$ cat config.mk
export PLATFORM = asap7
export DESIGN_NAME = csa4_divider_flat
export DESIGN_NICKNAME = d
export VERILOG_FILES = /design/src/rtl/csa4_divider_pkg.sv /design/src/rtl/csa4_divider_if.sv /design/src/rtl/csa4_divider_sub5_cs.sv /design/src/rtl/csa4_divider.sv /design/src/flat_wrapper.sv
export SDC_FILE = /design/constraint.sdc
export NUM_CORES = 1
export LEC_CHECK = 0
export BUFFER_PORTS_ARGS = -buffer_cell BUFx4_ASAP7_75t_R
export CAP_MARGIN = 40
export CELL_PAD_IN_SITES_DETAIL_PLACEMENT = 0
export CELL_PAD_IN_SITES_GLOBAL_PLACEMENT = 2
export CORE_MARGIN = 2.5
export CORE_UTILIZATION = 37
export CORNER = WC
export CTS_CLUSTER_SIZE = 20
export DETAILED_ROUTE_END_ITERATION = 12
export PLACE_DENSITY = 0.84
export SLEW_MARGIN = 20
export SYNTH_ARGS = -nofsm -noshare
export SYNTH_HDL_FRONTEND = slang
export SYNTH_SLANG_ARGS = --single-unit
$ cat constraint.sdc
# times in ps, capacitances in fF
create_clock -name clk -period 620 [get_ports clk]
set_clock_uncertainty 20 [all_clocks]
set_input_delay 62 -clock clk [delete_from_list [all_inputs] [get_ports clk]]
set_output_delay 62 -clock clk [all_outputs]
set_load 0.5 [all_outputs]
$ cat src/rtl/csa4_divider_pkg.sv
// csa4_div_pkg: shared widths, state encoding and step count for the 4-bit restoring divider
package csa4_div_pkg;
    localparam int WIDTH  = 4;
    localparam int RWIDTH = 5;
    localparam int STEPS  = 4;
    typedef enum logic [1:0] {IDLE, RUN, DONE} state_t;
endpackage

$ cat src/rtl/csa4_divider_if.sv
// csa4_divider_if: start/done handshake and operand/result bus between controller and divider
interface csa4_divider_if
    import csa4_div_pkg::*;
();
    logic             start;
    logic [WIDTH-1:0] dividend;
    logic [WIDTH-1:0] divisor;
    logic             busy;
    logic             done;
    logic [WIDTH-1:0] quotient;
    logic [WIDTH-1:0] remainder;
    logic             div_by_zero;
    modport master (output start, dividend, divisor,
                    input  busy, done, quotient, remainder, div_by_zero);
    modport slave  (input  start, dividend, divisor,
                    output busy, done, quotient, remainder, div_by_zero);
endinterface

$ cat src/rtl/csa4_divider_sub5_cs.sv
// sub5_cs: 5-bit carry-select subtractor a + ~b + 1; no_borrow is the carry out
module sub5_cs
    import csa4_div_pkg::*;
(
    input  logic [RWIDTH-1:0] i_a,
    input  logic [RWIDTH-1:0] i_b,
    output logic [RWIDTH-1:0] o_diff,
    output logic              o_no_borrow
);
    logic [2:0] w_lo;
    logic [3:0] w_hi0;
    logic [3:0] w_hi1;
    assign w_lo  = {1'b0, i_a[1:0]} + {1'b0, ~i_b[1:0]} + 3'd1;
    assign w_hi0 = {1'b0, i_a[4:2]} + {1'b0, ~i_b[4:2]};
    assign w_hi1 = {1'b0, i_a[4:2]} + {1'b0, ~i_b[4:2]} + 4'd1;
    assign o_diff      = {w_lo[2] ? w_hi1[2:0] : w_hi0[2:0], w_lo[1:0]};
    assign o_no_borrow = w_lo[2] ? w_hi1[3] : w_hi0[3];
endmodule

$ cat src/rtl/csa4_divider.sv
// csa4_divider: sequential 4-bit unsigned restoring divider, one subtract-and-shift per clock
// CSA_DIV_ZERO_BYPASS_EN: a zero divisor skips iteration and completes one cycle after accept
module csa4_divider
    import csa4_div_pkg::*;
(
    input  logic          clk,
    input  logic          rst,
    csa4_divider_if.slave bus
);
    state_t            r_state;
    state_t            w_state_nxt;
    logic [1:0]        r_cnt;
    logic [WIDTH-1:0]  r_q;
    logic [WIDTH-1:0]  r_d;
    logic [RWIDTH-1:0] r_r;
    logic [WIDTH-1:0]  r_quot;
    logic [WIDTH-1:0]  r_rem;
    logic              r_dbz;
    logic [RWIDTH-1:0] w_r_sh;
    logic [RWIDTH-1:0] w_diff;
    logic              w_nb;
    logic              w_take;
    logic [RWIDTH-1:0] w_r_step;
    logic [WIDTH-1:0]  w_q_step;
    logic              w_accept;
    logic              w_bypass;
    assign w_r_sh = {r_r[3:0], r_q[3]};
    sub5_cs u_sub (
        .i_a         (w_r_sh),
        .i_b         ({1'b0, r_d}),
        .o_diff      (w_diff),
        .o_no_borrow (w_nb)
    );
    // r_r[4] is always 0 between steps; if it were set the trial would trivially fit
    assign w_take   = w_nb | r_r[4];
    assign w_r_step = w_take ? w_diff : w_r_sh;
    assign w_q_step = {r_q[2:0], w_take};
    assign w_accept = (r_state != RUN) && bus.start;
`ifdef CSA_DIV_ZERO_BYPASS_EN
    assign w_bypass = w_accept && (bus.divisor == '0);
`else
    assign w_bypass = 1'b0;
`endif
    always_comb begin
        w_state_nxt = IDLE;
        w_state_nxt = w_accept ? (w_bypass ? DONE : RUN)
                    : (r_state == RUN) ? ((r_cnt == 2'd0) ? DONE : RUN)
                    : IDLE;
    end
    always_ff @(posedge clk) begin
        if (rst) begin
            r_state <= IDLE;
            r_cnt   <= '0;
            r_q     <= '0;
            r_d     <= '0;
            r_r     <= '0;
            r_quot  <= '0;
            r_rem   <= '0;
            r_dbz   <= 1'b0;
        end else begin
            r_state <= w_state_nxt;
            if (w_accept) begin
                r_q   <= bus.dividend;
                r_d   <= bus.divisor;
                r_r   <= '0;
                r_cnt <= 2'(STEPS - 1);
            end else if (r_state == RUN) begin
                r_q   <= w_q_step;
                r_r   <= w_r_step;
                r_cnt <= r_cnt - 2'd1;
                if (r_cnt == 2'd0) begin
                    r_quot <= w_q_step;
                    r_rem  <= w_r_step[3:0];
                    r_dbz  <= (r_d == '0);
                end
            end
            if (w_bypass) begin
                r_quot <= '1;
                r_rem  <= bus.dividend;
                r_dbz  <= 1'b1;
            end
        end
    end
    assign bus.busy        = (r_state == RUN);
    assign bus.done        = (r_state == DONE);
    assign bus.quotient    = r_quot;
    assign bus.remainder   = r_rem;
    assign bus.div_by_zero = r_dbz;
endmodule

$ cat src/flat_wrapper.sv
// flat-port wrapper written by rule: the top's interface ports become plain ports
module csa4_divider_flat import csa4_div_pkg::*;
  (clk, rst, bus_start, bus_dividend, bus_divisor, bus_busy, bus_done, bus_quotient, bus_remainder, bus_div_by_zero);
  csa4_divider_if bus_i ();
  input  logic clk;
  input  logic rst;
  input wire logic [$bits(bus_i.start)-1:0] bus_start;
  input wire logic [$bits(bus_i.dividend)-1:0] bus_dividend;
  input wire logic [$bits(bus_i.divisor)-1:0] bus_divisor;
  output wire logic [$bits(bus_i.busy)-1:0] bus_busy;
  output wire logic [$bits(bus_i.done)-1:0] bus_done;
  output wire logic [$bits(bus_i.quotient)-1:0] bus_quotient;
  output wire logic [$bits(bus_i.remainder)-1:0] bus_remainder;
  output wire logic [$bits(bus_i.div_by_zero)-1:0] bus_div_by_zero;
  assign bus_i.start = bus_start;
  assign bus_i.dividend = bus_dividend;
  assign bus_i.divisor = bus_divisor;
  assign bus_busy = bus_i.busy;
  assign bus_done = bus_i.done;
  assign bus_quotient = bus_i.quotient;
  assign bus_remainder = bus_i.remainder;
  assign bus_div_by_zero = bus_i.div_by_zero;
  csa4_divider u_core (.clk(clk), .rst(rst), .bus(bus_i));
endmodule
$ cat asap7_excerpts/config.mk
# Some lines of asap7/config.mk
# A value set with ?= is a default, which the design's own settings replace.
export DONT_USE_CELLS          = *x1p*_ASAP7* *xp*_ASAP7*
export DONT_USE_CELLS          += SDF* ICG*
export MIN_ROUTING_LAYER       ?= M2
export MIN_CLK_ROUTING_LAYER   ?= M4
export MAX_ROUTING_LAYER       ?= M7
$ cat asap7_excerpts/tech.lef
# Some lines of asap7/lef/asap7_tech_1x_201209.lef
LAYER M1
  TYPE ROUTING ;
  DIRECTION VERTICAL ;
  PITCH 0.036 ;
  WIDTH 0.018 ;
END M1
LAYER M2
  TYPE ROUTING ;
  DIRECTION HORIZONTAL ;
  WIDTH 0.018 ;
  PITCH 0.045 0.036 ;
END M2
LAYER M3
  TYPE ROUTING ;
  DIRECTION VERTICAL ;
  PITCH 0.036 ;
  WIDTH 0.018 ;
END M3
LAYER M4
  TYPE ROUTING ;
  DIRECTION HORIZONTAL ;
  PITCH 0.048 ;
  WIDTH 0.024 ;
END M4
LAYER M5
  TYPE ROUTING ;
  DIRECTION VERTICAL ;
  PITCH 0.048 ;
  WIDTH 0.024 ;
END M5
LAYER M6
  TYPE ROUTING ;
  DIRECTION HORIZONTAL ;
  PITCH 0.064 ;
  WIDTH 0.032 ;
END M6
LAYER M7
  TYPE ROUTING ;
  DIRECTION VERTICAL ;
  PITCH 0.064 ;
  WIDTH 0.032 ;
  TYPE ROUTING ;
  DIRECTION VERTICAL ;
END M7
# Some lines of asap7/lef/asap7sc7p5t_28_R_1x_220121a.lef
SITE asap7sc7p5t
  CLASS CORE ;
  SIZE 0.054 BY 0.270 ;
END asap7sc7p5t
$ cat asap7_excerpts/setRC.tcl
# Some lines of asap7/setRC.tcl
# kohm/um and fF/um, for estimates until the routed wires are extracted.
set_layer_rc -layer M2 -resistance 4.62311E-02 -capacitance 1.84542E-01
set_layer_rc -layer M3 -resistance 3.63251E-02 -capacitance 1.53955E-01
set_layer_rc -layer M4 -resistance 2.03083E-02 -capacitance 1.89434E-01
set_layer_rc -layer M5 -resistance 1.93005E-02 -capacitance 1.71593E-01
set_layer_rc -layer M6 -resistance 1.18619E-02 -capacitance 1.76146E-01
set_layer_rc -layer M7 -resistance 1.25311E-02 -capacitance 1.47030E-01
set_wire_rc -signal -resistance 3.23151E-02 -capacitance 1.73323E-01
set_wire_rc -clock -resistance 5.13971E-02 -capacitance 1.44549E-01
$ cat asap7_excerpts/cells.lib
/* Parts of the Liberty data used for synthesis and timing (excerpt, values as in the source). It
   holds, for a selection of cell families, the type with the most instances after synthesis of run
   1. It also covers part of the worst setup path after synthesis of run 1. Delay tables are given
   for some arcs of that path. The other tables are samples, cut to their first index points. All
   files have the units and conditions of the first. Everything else is left out. */
/* asap7/lib/NLDM/asap7sc7p5t_INVBUF_RVT_SS_nldm_220122.lib.gz */
library (asap7sc7p5t_INVBUF_RVT_SS_nldm_211120) {
  delay_model : table_lookup;
  capacitive_load_unit (1,ff);
  leakage_power_unit : "1pW";
  time_unit : "1ps";
  voltage_unit : "1V";
  nom_temperature : 100;
  nom_voltage : 0.63;
  operating_conditions (PVT_0P63V_100C) {
    process : 1;
    temperature : 100;
    voltage : 0.63;
  }
  cell (BUFx2_ASAP7_75t_R) {
    area : 0.0729;
    leakage_power () {
      value : 1885.9;
    }
    pin (Y) {
      direction : output;
      function : "A";
      max_capacitance : 92.16;
    }
    pin (A) {
      direction : input;
      capacitance : 0.5065;
      rise_capacitance : 0.5065;
      fall_capacitance : 0.506375;
    }
  }
  cell (INVx1_ASAP7_75t_R) {
    area : 0.04374;
    leakage_power () {
      value : 707.158;
    }
    pin (Y) {
      direction : output;
      function : "!A";
      max_capacitance : 46.08;
    }
    pin (A) {
      direction : input;
      capacitance : 0.578766;
      rise_capacitance : 0.578766;
      fall_capacitance : 0.578112;
    }
  }
}
/* asap7/lib/NLDM/asap7sc7p5t_OA_RVT_SS_nldm_211120.lib.gz */
library (asap7sc7p5t_OA_RVT_SS_nldm_211120) {
  cell (OA211x2_ASAP7_75t_R) {
    area : 0.11664;
    leakage_power () {
      value : 2244.72;
    }
    pin (Y) {
      direction : output;
      function : "(A1 * B * C) + (A2 * B * C)";
      max_capacitance : 92.16;
    }
    pin (A1) {
      direction : input;
      capacitance : 0.452518;
      rise_capacitance : 0.450054;
      fall_capacitance : 0.452518;
    }
    pin (A2) {
      direction : input;
      capacitance : 0.481403;
      rise_capacitance : 0.481403;
      fall_capacitance : 0.480953;
    }
    pin (B) {
      direction : input;
      capacitance : 0.364942;
      rise_capacitance : 0.364942;
      fall_capacitance : 0.359935;
    }
    pin (C) {
      direction : input;
      capacitance : 0.375156;
      rise_capacitance : 0.375156;
      fall_capacitance : 0.368269;
    }
  }
}
/* asap7/lib/NLDM/asap7sc7p5t_SEQ_RVT_SS_nldm_220123.lib */
library (asap7sc7p5t_SEQ_RVT_SS_nldm_220123) {
  lu_table_template (delay_template_7x7) {
    variable_1 : input_net_transition;
    variable_2 : total_output_net_capacitance;
  }
  power_lut_template (passive_power_template_7x1) {
    variable_1 : input_transition_time;
  }
  cell (DFFHQNx1_ASAP7_75t_R) {
    area : 0.2916;
    leakage_power () {
      value : 3148.24;
    }
    pin (QN) {
      direction : output;
      function : "IQN";
      max_capacitance : 46.08;
      timing () {
        related_pin : "CLK";
        timing_sense : non_unate;
        timing_type : rising_edge;
        cell_rise (delay_template_7x7) {
          index_1 ("5, 10, 20, 40, 80, 160, 320");
          index_2 ("0.72, 1.44, 2.88, 5.76, 11.52, 23.04, 46.08");
          values ( \
            "68.8935, 76.5347, 89.0468, 110.158, 148.157, 222.098, 369.315", \
            "70.7005, 78.3365, 90.8545, 111.962, 149.964, 223.905, 371.122", \
            "74.3807, 82.0118, 94.5251, 115.641, 153.635, 227.579, 374.803", \
            "81.1795, 88.81, 101.323, 122.435, 160.434, 234.392, 381.591", \
            "91.51, 99.1698, 111.686, 132.8, 170.79, 244.732, 391.961", \
            "106.218, 113.873, 126.389, 147.51, 185.513, 259.439, 406.666", \
            "126.752, 134.408, 146.944, 168.06, 206.058, 280.033, 427.459" \
          );
        }
      }
    }
    pin (CLK) {
      direction : input;
      capacitance : 0.446638;
      rise_capacitance : 0.446567;
      fall_capacitance : 0.446638;
      internal_power () {
        when : "(!D * !QN)";
        fall_power (passive_power_template_7x1) {
          index_1 ("5, 10, 20");
          values ( \
            "0.451302, 0.449199, 0.445102" \
          );
        }
      }
    }
    pin (D) {
      direction : input;
      capacitance : 0.524726;
      rise_capacitance : 0.524726;
      fall_capacitance : 0.518657;
    }
    ff (IQN,IQNN) {
      clocked_on : "CLK";
      next_state : "!D";
    }
  }
}
/* asap7/lib/NLDM/asap7sc7p5t_SIMPLE_RVT_SS_nldm_211120.lib.gz */
library (asap7sc7p5t_SIMPLE_RVT_SS_nldm_211120) {
  lu_table_template (delay_template_7x7_x1) {
    variable_1 : input_net_transition;
    variable_2 : total_output_net_capacitance;
  }
  cell (AND2x2_ASAP7_75t_R) {
    area : 0.08748;
    pin (Y) {
      direction : output;
      function : "(A * B)";
      max_capacitance : 92.16;
      timing () {
        related_pin : "B";
        timing_sense : positive_unate;
        timing_type : combinational;
        cell_fall (delay_template_7x7_x1) {
          index_1 ("5, 10, 20, 40, 80, 160, 320");
          index_2 ("1.44, 2.88, 5.76, 11.52, 23.04, 46.08, 92.16");
          values ( \
            "28.4799, 33.1928, 41.1152, 55.6228, 83.7529, 139.663, 251.243", \
            "30.1334, 34.8366, 42.7967, 57.3146, 85.4659, 141.352, 252.937", \
            "33.7086, 38.4094, 46.3877, 60.9097, 89.1309, 145.002, 256.54", \
            "40.9098, 45.5245, 53.4123, 67.8477, 96.0312, 151.862, 263.44", \
            "52.0512, 57.0897, 65.2995, 79.9126, 107.983, 163.351, 274.894", \
            "67.3305, 72.7524, 81.4372, 96.4364, 124.595, 180.207, 290.629", \
            "87.5312, 93.6967, 103.125, 118.586, 147.11, 203.057, 314.595" \
          );
        }
      }
    }
    pin (A) {
      direction : input;
      capacitance : 0.447496;
      rise_capacitance : 0.447496;
      fall_capacitance : 0.437154;
    }
    pin (B) {
      direction : input;
      capacitance : 0.490388;
      rise_capacitance : 0.489888;
      fall_capacitance : 0.490388;
    }
  }
  cell (NAND2x1_ASAP7_75t_R) {
    area : 0.08748;
    leakage_power () {
      value : 1019.9;
    }
    pin (Y) {
      direction : output;
      function : "(!A) + (!B)";
      max_capacitance : 46.08;
    }
    pin (A) {
      direction : input;
      capacitance : 0.924899;
      rise_capacitance : 0.924899;
      fall_capacitance : 0.89242;
    }
    pin (B) {
      direction : input;
      capacitance : 0.924444;
      rise_capacitance : 0.924352;
      fall_capacitance : 0.924444;
    }
  }
}
# == After elaboration in Yosys (flattened, before gate mapping) ==
# Index checks and enable logic that the tools add are counted.
# op_classes
addsub,5
eq_ne,3
n_mux,10
bitwise_logic,5
reduce_logical,7
# op_table
operator,count
4-bit two-way mux,2
2-bit two-way mux,3
5-bit two-way mux,1
3-bit by 3-bit adder with 4-bit output,1
"4-bit by 1-bit adder with 4-bit output, second input constant",1
4-bit zero test,1
2-bit by 2-bit adder with 3-bit output,1
"3-bit by 1-bit adder with 3-bit output, second input constant",1
1-bit two-way mux,3
3-bit two-way mux,1
2-bit NOT with 3-bit output,1
3-bit AND reduction,1
3-bit OR reduction,1
"2-bit by 1-bit equality test with 1-bit output, second input constant",1
"2-bit equality test, second input constant",1
2-bit zero test,1
"2-bit by 1-bit != test with 1-bit output, second input constant",1
1-bit NOT,2
2-bit NOT,1
2-bit nonzero test,1
2-bit OR reduction,1
"2-bit by 1-bit subtractor with 2-bit output, second input constant",1
1-bit logical AND,1
1-bit OR,1
# totals
ff_bits,26
in_bits,11
output_inout_bits,11
word_cells,39

# == Longest topological paths before layout ==
# Gate-level depths: netlist of run 1.
# logic_depth
depth_word,7
mapped_depth,9
ltp_nobuf,8

# == Hierarchy ==
# From an unflattened synthesis of run 1, not the netlist that was laid out.
# hier_totals
cells_unflattened,151
area_unflattened_um2,20.893
# by_module_without_submodules
mod,n_inst,cells_per_inst,area_each_um2,seq_area_each_um2
csa4_divider,1,130,18.546,7.582
sub5_cs,1,21,2.347,0.000

# == Worst setup path after synthesis of run 1 ==
# OpenSTA, ideal clock, no wires.
# synth_path
kind,register -> register
start,reg u_core.r_d[0]
end,reg u_core.r_r[3]
setup_time_ps,7.9
arrival_ps,456.0
required_ps,592.1
setup_slack_ps,136.1
path_stages_with_launch,10
n_path_buf,1
period_less_slack_ps,483.9
path_cell_list,DFFHQNx1 INVx1 AND2x2 FAx1 INVx1 OA31x2 OA211x2 AO21x1 OA211x2 BUFx6f
# synth_between
elab_chain_cells,6
word_cells_on_any_way,7
cone_classes,add/sub: 2; mux: 3; bitwise: 2
# synth_rtl
element,line,source
"start, declared",csa4_divider.sv:14,logic [WIDTH-1:0] r_d;
"start signal, assigned",csa4_divider.sv:64,r_d <= bus.divisor;
2-bit NOT (*),csa4_divider_sub5_cs.sv:13,"assign w_lo = {1'b0, i_a[1:0]} + {1'b0, ~i_b[1:0]} + 3'd1;"
2-bit by 2-bit adder with 3-bit output (*),csa4_divider_sub5_cs.sv:13,
3-bit by 1-bit adder with 3-bit output (*),csa4_divider_sub5_cs.sv:13,
1-bit two-way mux,csa4_divider_sub5_cs.sv:17,assign o_no_borrow = w_lo[2] ? w_hi1[3] : w_hi0[3];
1-bit OR,csa4_divider.sv:35,assign w_take = w_nb | r_r[4];
5-bit two-way mux (*),csa4_divider.sv:36,assign w_r_step = w_take ? w_diff : w_r_sh;
"end signal, assigned",csa4_divider.sv:69,r_r <= w_r_step;
"end, declared",csa4_divider.sv:15,logic [RWIDTH-1:0] r_r;
# Mark *: on every way between the ends. The rest lies on a longest branch, timed or not.
# A chain may end at the register's enable or synchronous reset.

# == Worst setup path in the final report of run 1 ==
# layout_path
start,reg u_core.r_d[0]
end,reg u_core.r_rem[2] (netlist: u_core.bus.remainder[2])
# layout_between
elab_chain_cells,6
word_cells_on_any_way,7
cone_classes,add/sub: 2; mux: 3; bitwise: 2
# layout_rtl
element,line,source
2-bit NOT (*),csa4_divider_sub5_cs.sv:13,
2-bit by 2-bit adder with 3-bit output (*),csa4_divider_sub5_cs.sv:13,
3-bit by 1-bit adder with 3-bit output (*),csa4_divider_sub5_cs.sv:13,
1-bit two-way mux,csa4_divider_sub5_cs.sv:17,
1-bit OR,csa4_divider.sv:35,
5-bit two-way mux (*),csa4_divider.sv:36,
"end signal, assigned",csa4_divider.sv:73,r_rem <= w_r_step[3:0];
"end signal, assigned",csa4_divider.sv:79,r_rem <= bus.dividend;
"end, declared",csa4_divider.sv:17,logic [WIDTH-1:0] r_rem;
# Marked as above.

# == Cells and area after synthesis of run 1, for the excerpt's cell types ==
# synth_cell_usage
cell,count,area_um2
DFFHQNx1,26,7.582
INVx1,21,0.919
OA211x2,13,1.516
BUFx2,11,0.802
NAND2x1,8,0.700
AND2x2,3,0.262
types not in the excerpt (28),64,7.829
all cells,146,19.610

# == Worst setup path after synthesis of run 1, arc by arc ==
# OpenSTA, ideal clock, no wires.
# synth_launch
kind,register -> register
launch_clk_at_ps,0.0
# synth_path_arcs
cell,arc,edges,input_transition_ps,load_cap_fF,cell_delay_ps
DFFHQNx1,CLK->QN,rise->rise,0.0,2.94,87.7
INVx1,A->Y,rise->fall,59.7,1.51,28.3
AND2x2,B->Y,fall->fall,29.6,1.40,37.0
FAx1,CI->CON,fall->rise,16.3,2.85,58.8
INVx1,A->Y,rise->fall,113.0,0.82,29.1
OA31x2,A1->Y,fall->fall,32.5,2.41,46.3
OA211x2,B->Y,fall->fall,25.4,0.53,55.5
AO21x1,B->Y,fall->fall,19.8,0.88,35.9
OA211x2,A2->Y,fall->fall,17.2,1.12,50.4
BUFx6f,A->Y,fall->fall,22.9,0.52,27.0
# synth_capture
arrival_ps,456.0
required_ps,592.1
setup_slack_ps,136.1

==> implementation parameters, run 1 <==
Parameter                              Value

Outcome
  Outcome    finished, final reports clean

Drt
  Post-DR wirelength/cell    1.81 um
  Post-detailed-route DRC marker count    0
  Detail Route Antenna Nets    0
  Detailed-route vias per instance    6.06
  Detailed Routing Iterations Pass 1    2
  Detailed Route WL    382 um
  Total number of vias    1279
  Detailed Route Iter0 Violations    22

Synth
  Total standard cell area after synthesis    19.6 um2
  Commonest cells in the synthesized netlist    DFFHQNx1 (26), INVx1 (21), OA211x2 (13)
  Synth Instances    146
  Warning count from the yosys run    1
  Dominant synthesized flop cell    DFFHQNx1
  Fraction of registers with async set or reset after synthesis    0
  Sequential share of the synthesized area    0.387
  Number of distinct library cells after synthesis    34
  Post-synthesis net count    159
  Cell types with the largest area share after synthesis    DFFHQNx1 (39%), OA211x2 (7.7%), INVx1 (4.7%)
  Library cell with the highest instance count after synthesis    DFFHQNx1
  Synthesized area per cell    0.134 um2
  Yosys top cell area share    0.387
  Post-synthesis register bit count    26
  Post-synth top area cell    DFFHQNx1

Critical path
  Most frequent cell on the critical path    INVx1
  Crit path DAT    532 ps
  Cell family with the largest share of critical-path delay    compound AO/OA/AOI/OAI gates
  Worst path required time    655 ps
  Critical path's slowest cell    DFFHQNx1
  Buf+Inv Stages, Crit Path    2
  Max FO, Critical Path    5
  CP startpoint kind    flip-flop
  Reg2Reg Setup Slack    123 ps
  Maximum cell stage delay along the critical path    113 ps
  Ordered cell list for the critical path    INVx1 -> AND2x2 -> FAx1 -> INVx1 -> OA31x2 -> OA211x2 -> AO21x1 -> OAI22x1
  Worst setup EP type    flip-flop
  Worst Path Class, Setup    flip-flop to flip-flop

Floorplan
  Die height    12.3 um
  Floorplan die area    151 um2
  Number of cell rows    26
  Chip Width    12.3 um
  Io pins    22
  Starting density of the core    0.386
  Total core area    50.8 um2

Clock tree
  CTS Buffer Depth    2
  CTS buffer count    3
  Clock transition at path regs    71 ps
  TritonCTS clock tree    built
  Clock sink count    26
  Number of H-tree branching levels    1
  # Post-CTS Setup Buffers    0
  Clk Tree Root Cell    BUFx2
  Post-cts resize count    0
  Source-to-sink clock delay at the later pin of the worst-skew pair    77 ps
  Hold bufs inserted after CTS    1

Cells and area
  Fin nets    173
  Final standard cell count with taps included and fillers excluded    211
  Ratio of cells with drive above 1 in the final layout    0.390
  Antenna diode count    0
  Number of filler instances in the final layout    254
  Area growth, synth to finish    15.1%

Global routing
  Global-route wire length before repair    629 um
  Pin count of the biggest net entering global routing    18
  Overall overflow remaining after global route    0
  Via count of the first global-routing pass    1269
  Overall track demand over capacity in global routing    0.0322

Power
  Maximum VDD drop    916 uV
  Leak pwr    0.260 uW
  Power per unit of standard cell area    4190 nW/um2

STA
  Tmin final    497 ps
  Relative slew slack    0.622
  Setup repair after global routing missed its margin    false
  Maximum operating frequency    2010 MHz
  Total Neg Setup Slack    0 ps
  Fin crit share    0.802
  Final count of pins violating max slew    0
  Worst-margin pin slew    121 ps
  Final number of hold-violating endpoints    0
  Final setup violation count    0
  Minimum hold slack    13.2 ps

Placement
  HPWL Detailed    295 um
  Number of input and output port buffers inserted    21
  Number of placed instances, taps included    206
  Last weighted congestion value of the routability-driven placer    0.508

Run
  Max Cap Viol    0

Min path
  Worst min-delay path category    primary input to flip-flop
-- cell usage in the layout (no fill, tap or decap), drive strengths merged, types with 2 or more instances in the layout --
cell type,n
NOR2,2
AOI211,5
FA,2
AND5,2
OA211,13
AND2,3
AO22,2
BUF,25
OA31,2
OR3,8
AND3,3
OA21,4
AO21,7
OAI21,3
INV,26
OAI22,4
NAND2,10
DFFHQN,26
OR4,2
MAJ,2
XOR2,3
-- worst reg2reg max path: cells and delay by family, from the launching register on --
family          cells  stage delay (ps)
fa+ha+maj           1               63
compound gates      4              177
flops               1              113
simple gates        1               39
buf+inv             2               63
-- area by class of cell --
type	count	area (um2)	area share
Clock buffer	3	0.219	0.00969
Multi-Input combinational cell	82	9.78	0.433
Clock inverter	1	0.0729	0.00323
Inverter	25	1.18	0.0523
Tap cell	52	1.52	0.0672
Timing Repair Buffer	22	2.22	0.0982
Sequential cell	26	7.58	0.336
-- registers in the layout, indices dropped and copies added (netlist names) --
name                    cells
u_core.bus.div_by_zero      1
u_core.bus.quotient         4
u_core.bus.remainder        4
u_core.r_cnt                2
u_core.r_d                  4
u_core.r_q                  4
u_core.r_r                  5
u_core.r_state              2
-- final timing paths --
path,endpoint,depth (start not counted),from
setup / recovery,u_core.bus.remainder[2],8,u_core.r_d[0]
hold / removal,u_core.r_d[0],2,bus_divisor[0]
setup reg to reg,u_core.bus.remainder[2],8,u_core.r_d[0]
hold reg to reg,u_core.bus.quotient[3],1,u_core.bus.quotient[3]
-- layer usage --
metal	wire length [um]	GRT usage	vias to the layer above	share of wire
M6	0	0	0	0
M5	11	0.00757	0	0.029
M3	173	0.0629	55	0.45
M4	37	0.0169	13	0.097
M7	0	0	-	0
M1	-	-	517	-
M2	159	0.0689	694	0.42
-- logic make-up (layout without fill, tap and decap cells) --
family / Yosys count / count (layout) / synth area share
DFF: 26 / 26 / 0.387
buffers and inverters: 38 / 51 / 0.114
AOI/OAI and AO/OA: 42 / 42 / 0.271
and+or+nand+nor: 32 / 32 / 0.160
xor gates and xnor gates: 4 / 4 / 0.0335
adders and majority gates: 4 / 4 / 0.0342
-- through the flow --
step / cell area, um2 / setup WS, ps / utilization / total power [uW]
floorplan: 19.6 / 136 / - / 74.9
global placement: 22.2 / 143 / 0.437 / 79.4
detailed placement: 22.2 / 137 / 0.437 / 79.6
CTS: 22.6 / 125 / 0.444 / 95.3
global route: 22.6 / 102 / 0.444 / 98.2
finish: 22.6 / 123 / 0.444 / 94.6
-- power breakdown --
group	switching (uW)	total, uW	internal, uW	leakage, uW
Sequential	3.34	47.3	43.9	0.0704
Combinational	14.6	30.6	15.9	0.186
Clock	12.1	16.6	4.54	0.00389
Total	30.0	94.6	64.3	0.260
(Power assumes the default switching activity.)
==> inputs of run 2 (changes only) <==
==> constraint.sdc (replaced) <==
# times in ps, capacitances in fF
create_clock -name clk -period 470 [get_ports clk]
set_clock_uncertainty 20 [all_clocks]
set_input_delay 47 -clock clk [delete_from_list [all_inputs] [get_ports clk]]
set_output_delay 47 -clock clk [all_outputs]
set_load 0.5 [all_outputs]
==> run 2 against run 1 <==
Effect of this change:
- maximum frequency rose by 13%
- sequential share of layout area is 1.1 points lower
- flip-flop and latch count stayed put
- non-clock buffer count is 11 higher
- hold slack worse by 7.0 ps
- design area grew 3.3%
- sequential power is 31% higher
- cell count up 4.7%
- global-route usage fell by 0.092 points
- first-iteration DRC count grew 23%
==> implementation parameters, run 2 (synthesis results as in run 1) <==
Parameter                              Value

Min path
  Worst min-delay path category    primary input to flip-flop

Run
  Max Cap Viol    0

Critical path
  Critical path's slowest cell    DFFHQNx1
  Reg-to-Reg End    u_core.r_r[0]
  Critical Path Source    u_core.r_d[0]
  Worst setup EP type    flip-flop
  Reg-to-reg critical path startpoint    u_core.r_d[0]
  Most frequent cell on the critical path    INVx1
  Max FO, Critical Path    6
  Crit path DAT    479 ps
  CP startpoint kind    flip-flop
  Reg2Reg Setup Slack    30 ps
  Worst Path Class, Setup    flip-flop to flip-flop
  Ordered cell list for the critical path    INVx1 -> AND2x2 -> FAx1 -> INVx1 -> OA31x2 -> OA21x2 -> OR4x1 -> AND5x1
  Worst R2R Path Depth    8
  Capture point of the worst path    u_core.r_r[0]
  Maximum cell stage delay along the critical path    92 ps
  Worst path required time    509 ps

Placement
  Last weighted congestion value of the routability-driven placer    0.505
  Placed Instance Area    22.6 um2
  Number of input and output port buffers inserted    21
  Number of placed instances, taps included    211
  HPWL Detailed    299 um

Drt
  Total number of vias    1323
  Detailed-route vias per instance    5.99
  Detailed Routing Iterations Pass 1    4
  Total length of routed M4 wires    30 um
  M2 layer wirelength in the final routing    157 um
  Detail Route Antenna Nets    0
  Wire length on M3    181 um
  Detailed Route Iter0 Violations    27
  Post-DR wirelength/cell    1.71 um
  Detailed Route WL    378 um
  Post-detailed-route DRC marker count    0

Power
  Power per unit of standard cell area    5340 nW/um2
  Maximum VDD drop    1560 uV
  Total power after layout    124 uW
  Leak pwr    0.270 uW

Floorplan
  Io pins    22
  Number of cell rows    26
  Die height    12.3 um
  Floorplan die area    151 um2
  Chip Width    12.3 um
  Starting density of the core    0.386
  Total core area    50.8 um2

Global routing
  Global-route wire length before repair    610 um
  Overall track demand over capacity in global routing    0.0313
  Pin count of the biggest net entering global routing    17
  Via count of the first global-routing pass    1254
  Overall overflow remaining after global route    0

STA
  Worst-margin pin slew    97.6 ps
  Total Neg Setup Slack    0 ps
  Maximum operating frequency    2270 MHz
  Final number of hold-violating endpoints    0
  Final count of pins violating max slew    0
  Setup repair after global routing missed its margin    false
  Fin crit share    0.937
  Final setup violation count    0
  Tmin final    440 ps
  Relative slew slack    0.695

Clock tree
  CTS buffer count    3
  Clock sink count    26
  Clock transition at path regs    67 ps
  TritonCTS clock tree    built
  Clk Tree Root Cell    BUFx2
  CTS Buffer Depth    2
  Post-cts resize count    0
  Number of H-tree branching levels    1
  Source-to-sink clock delay at the later pin of the worst-skew pair    75 ps

Cells and area
  Ratio of cells with drive above 1 in the final layout    0.426
  Largest reg by FF count    u_core.r_r
  Post-layout util    0.459
  Fin nets    184
  Antenna diode count    0
  Final standard cell count with taps included and fillers excluded    221
  Leading cell type in the layout, fill and taps excluded    DFFHQNx1
  Number of flip-flops in the largest register    5
  Final instance area    23.3 um2
  Most frequent cells in the layout    DFFHQNx1 (26), INVx1 (21), BUFx4 (21)
  Area growth, synth to finish    18.9%

Outcome
  Outcome    finished, final reports clean
## run 2: changes by cell type in the layout (fill, tap and decap cells not counted)
cell / delta
INVx3: -1
BUFx2: +10
BUFx3: +1
## run 2: critical path, delay by kind of cell, from the launching register on
kind | cells | cell delay (ps)
adder cells (fa/ha/maj) | 1 | 35
buffers and inverters | 2 | 50
AO/OA/AOI/OAI | 2 | 100
flip-flops | 1 | 92
AND/OR/NAND/NOR | 3 | 128
## run 2: layout make-up
| type | instances | area (um2) |
|---|---|---|
| Timing Repair Buffer | 33 | 3.03 |
| Multi-Input combinational cell | 82 | 9.78 |
| Inverter | 25 | 1.18 |
| Tap cell | 52 | 1.52 |
| Fill cell | 262 | 27.5 |
| Sequential cell | 26 | 7.58 |
| Clock buffer | 3 | 0.219 |
## run 2: power breakdown
| group | internal [uW] | switching, uW |
|---|---|---|
| Sequential | 57.9 | 4.12 |
| Combinational | 22.4 | 19.8 |
| Clock | 5.20 | 14.7 |
## run 2: routing by layer
metal / vias to the layer above / track usage / part of all wire
M4: 10 / 0.0146 / 0.079
M1: 538 / - / -
M5: 0 / 0.00757 / 0.021
M3: 55 / 0.0614 / 0.48
M7: - / 0 / 0
M6: 0 / 0 / 0
M2: 720 / 0.0680 / 0.42
## run 2: worst min path at each step
stage	from	endpoint	slack, ps	cells past startpoint
4_1_cts	bus_divisor[2]	u_core.r_d[2]	2	2
2_1_floorplan	u_core.bus.remainder[2]	u_core.bus.remainder[2]	55	1
3_3_place_gp	u_core.bus.quotient[2]	u_core.bus.quotient[2]	57	1
5_1_grt	bus_start	u_core.r_r[4]	6	3
3_5_place_dp	u_core.bus.remainder[2]	u_core.bus.remainder[2]	58	1
6_report	bus_start	u_core.r_r[4]	6	3
## run 2: through the flow
stage	hold slack [ps]	setup WS (ps)
after floorplan	54.8	-13.9
after global placement	57.5	21.9
after detailed placement	57.9	17.2
after CTS	2.28	12.0
after global routing	5.56	8.47
final	6.18	29.6
## run 2: timing repair
action                                 4_1_cts  5_1_grt
endpoints found under the hold margin        5        7
hold buffers                                 1        5
setup buffers                                0        1
setup endpoints to repair                    0        5
==> inputs of run 3 (changes only) <==
--- a/config.mk
+++ b/config.mk
@@ -14,7 +14,7 @@
 export CORNER = WC
 export CTS_CLUSTER_SIZE = 20
 export DETAILED_ROUTE_END_ITERATION = 12
-export PLACE_DENSITY = 0.84
+export PLACE_DENSITY = 0.82
 export SLEW_MARGIN = 20
 export SYNTH_ARGS = -nofsm -noshare
 export SYNTH_HDL_FRONTEND = slang
==> run 3 against run 2 <==
Effect of this change:
- via count up 3.7%
- die area stayed put
- cell count increased by 1.4%
- design area up 1.2%
- critical path type unchanged
==> implementation parameters, run 3 (synthesis results as in run 1) <==
Parameter                              Value

Min path
  Worst min-delay path category    primary input to flip-flop

Critical path
  Worst Path Class, Setup    flip-flop to flip-flop
  Ordered cell list for the critical path    INVx2 -> AND2x2 -> FAx1 -> INVx1 -> OA31x2 -> OA211x2 -> AO21x1 -> AOI211x1
  CP startpoint kind    flip-flop
  Maximum cell stage delay along the critical path    98 ps
  Max FO, Critical Path    4
  Worst path required time    504 ps
  Worst setup EP type    flip-flop
  Critical path's slowest cell    DFFHQNx1
  Crit path DAT    484 ps

Floorplan
  Starting density of the core    0.386
  Number of cell rows    26
  Floorplan die area    151 um2
  Chip Width    12.3 um
  Io pins    22
  Die height    12.3 um
  Total core area    50.8 um2

STA
  Final count of pins violating max slew    0
  Final setup violation count    0
  Final critical-path setup slack    19.8 ps
  Final number of hold-violating endpoints    0
  Total Neg Setup Slack    0 ps
  Tmin final    450 ps
  Setup repair after global routing missed its margin    false
  Worst-margin pin slew    92.8 ps
  Maximum operating frequency    2220 MHz
  Relative slew slack    0.710
  Fin crit share    0.958

Drt
  Detailed Route Iter0 Violations    26
  Detailed-route vias per instance    6.13
  Total number of vias    1372
  Post-detailed-route DRC marker count    0
  Detail Route Antenna Nets    0
  Post-DR wirelength/cell    1.75 um
  Detailed Routing Iterations Pass 1    4
  Detailed Route WL    392 um

Power
  Internal power component    88.9 uW
  Power per unit of standard cell area    5470 nW/um2
  Total power after layout    129 uW
  Maximum VDD drop    1240 uV
  Gate power share    0.338
  Leak pwr    0.275 uW
  P_sw    39.9 uW
  Sequential power share    0.480
  Clock network fraction of total power    0.182
  Switching fraction of total power    0.309

Placement
  Placed Instance Area    22.6 um2
  Number of input and output port buffers inserted    21
  Worst setup timing slack at the placement stage    14.1 ps
  Last weighted congestion value of the routability-driven placer    0.529
  HPWL Detailed    307 um

Cells and area
  Final instance area    23.6 um2
  Largest reg by FF count    u_core.r_r
  Antenna diode count    0
  Fin nets    186
  Leading cell type in the layout, fill and taps excluded    DFFHQNx1
  Number of flip-flops in the largest register    5
  Most frequent cells in the layout    DFFHQNx1 (26), BUFx4 (21), INVx1 (20)
  Area growth, synth to finish    20.3%
  Ratio of cells with drive above 1 in the final layout    0.442
  Post-layout util    0.464

Outcome
  Outcome    finished, final reports clean

Global routing
  Via count of the first global-routing pass    1290
  Pin count of the biggest net entering global routing    17
  Global-route wire length before repair    641 um
  Overall track demand over capacity in global routing    0.0322
  Overall overflow remaining after global route    0

Clock tree
  Clk Tree Root Cell    BUFx2
  Number of H-tree branching levels    1
  TritonCTS clock tree    built
  CTS buffer count    3
  Clock transition at path regs    68 ps
  CTS Buffer Depth    2
  Source-to-sink clock delay at the later pin of the worst-skew pair    75 ps
  Clock sink count    26

Run
  Max Cap Viol    0
run 3: cell types whose count changed in the layout (fill, tap and decap cells not counted), sizes merged:
cell	previous run	this run
BUF	36	39
run 3: power groups by stage:
| stage | sequential, uW | clock (uW) | combinational (uW) |
|---|---|---|---|
| after floorplan | 63.9 | 0 | 34.8 |
| after global placement | 64.1 | 0 | 41.6 |
| final | 62.1 | 23.5 | 43.6 |
| after global routing | 62.5 | 25.8 | 45.7 |
| after CTS | 62.0 | 24.3 | 42.7 |
| after detailed placement | 64.1 | 0 | 41.8 |
run 3: cell type report:
| class | instances | area (um2) |
|---|---|---|
| well taps | 52 | 1.52 |
| clock buffers | 4 | 0.335 |
| inverters | 25 | 1.20 |
| flip-flops and latches | 26 | 7.58 |
| fillers | 265 | 27.2 |
| repair buffers | 35 | 3.18 |
| multi-input cells | 82 | 9.78 |
run 3: timing repair:
item / 4_1_cts / 5_1_grt
hold buffers: 6 / 0
setup buffers: 0 / 2
resized for setup: 0 / 1
endpoints found under the hold margin: 10 / 0
endpoints found under the setup margin: 0 / 6
run 3: worst paths after layout:
kind / start / end / slack [ps] / cells after the start
hold reg to reg: u_core.bus.remainder[2] / u_core.bus.remainder[2] / 57 / 1
setup reg to reg: u_core.r_d[0] / u_core.r_r[2] / 20 / 8
setup / recovery: u_core.r_d[0] / u_core.r_r[2] / 20 / 8
hold / removal: bus_start / u_core.r_r[4] / 4 / 3
run 3: critical path, delay by kind of cell, from the launching register on:
kind | cells | cell delay [ps]
AO/OA/AOI/OAI | 4 | 177
flip-flops | 1 | 98
buffers and inverters | 2 | 48
adder cells (fa/ha/maj) | 1 | 51
AND/OR/NAND/NOR | 1 | 35
run 3: through the flow:
step | hold slack [ps] | cells
6_report | 4.40 | 224
5_1_grt | 2.35 | 224
4_1_cts | 2.38 | 222
3_5_place_dp | 58.3 | 212
3_3_place_gp | 57.4 | 212
2_1_floorplan | 54.8 | 146
run 3: layer usage:
layer / wire [um] / global-route usage / up-vias
M3: 185 / 0.0600 / 63
M7: 0 / 0 / -
M5: 23 / 0.0146 / 0
M1: - / - / 543
M4: 21 / 0.00926 / 19
M6: 0 / 0 / 0
M2: 161 / 0.0728 / 747
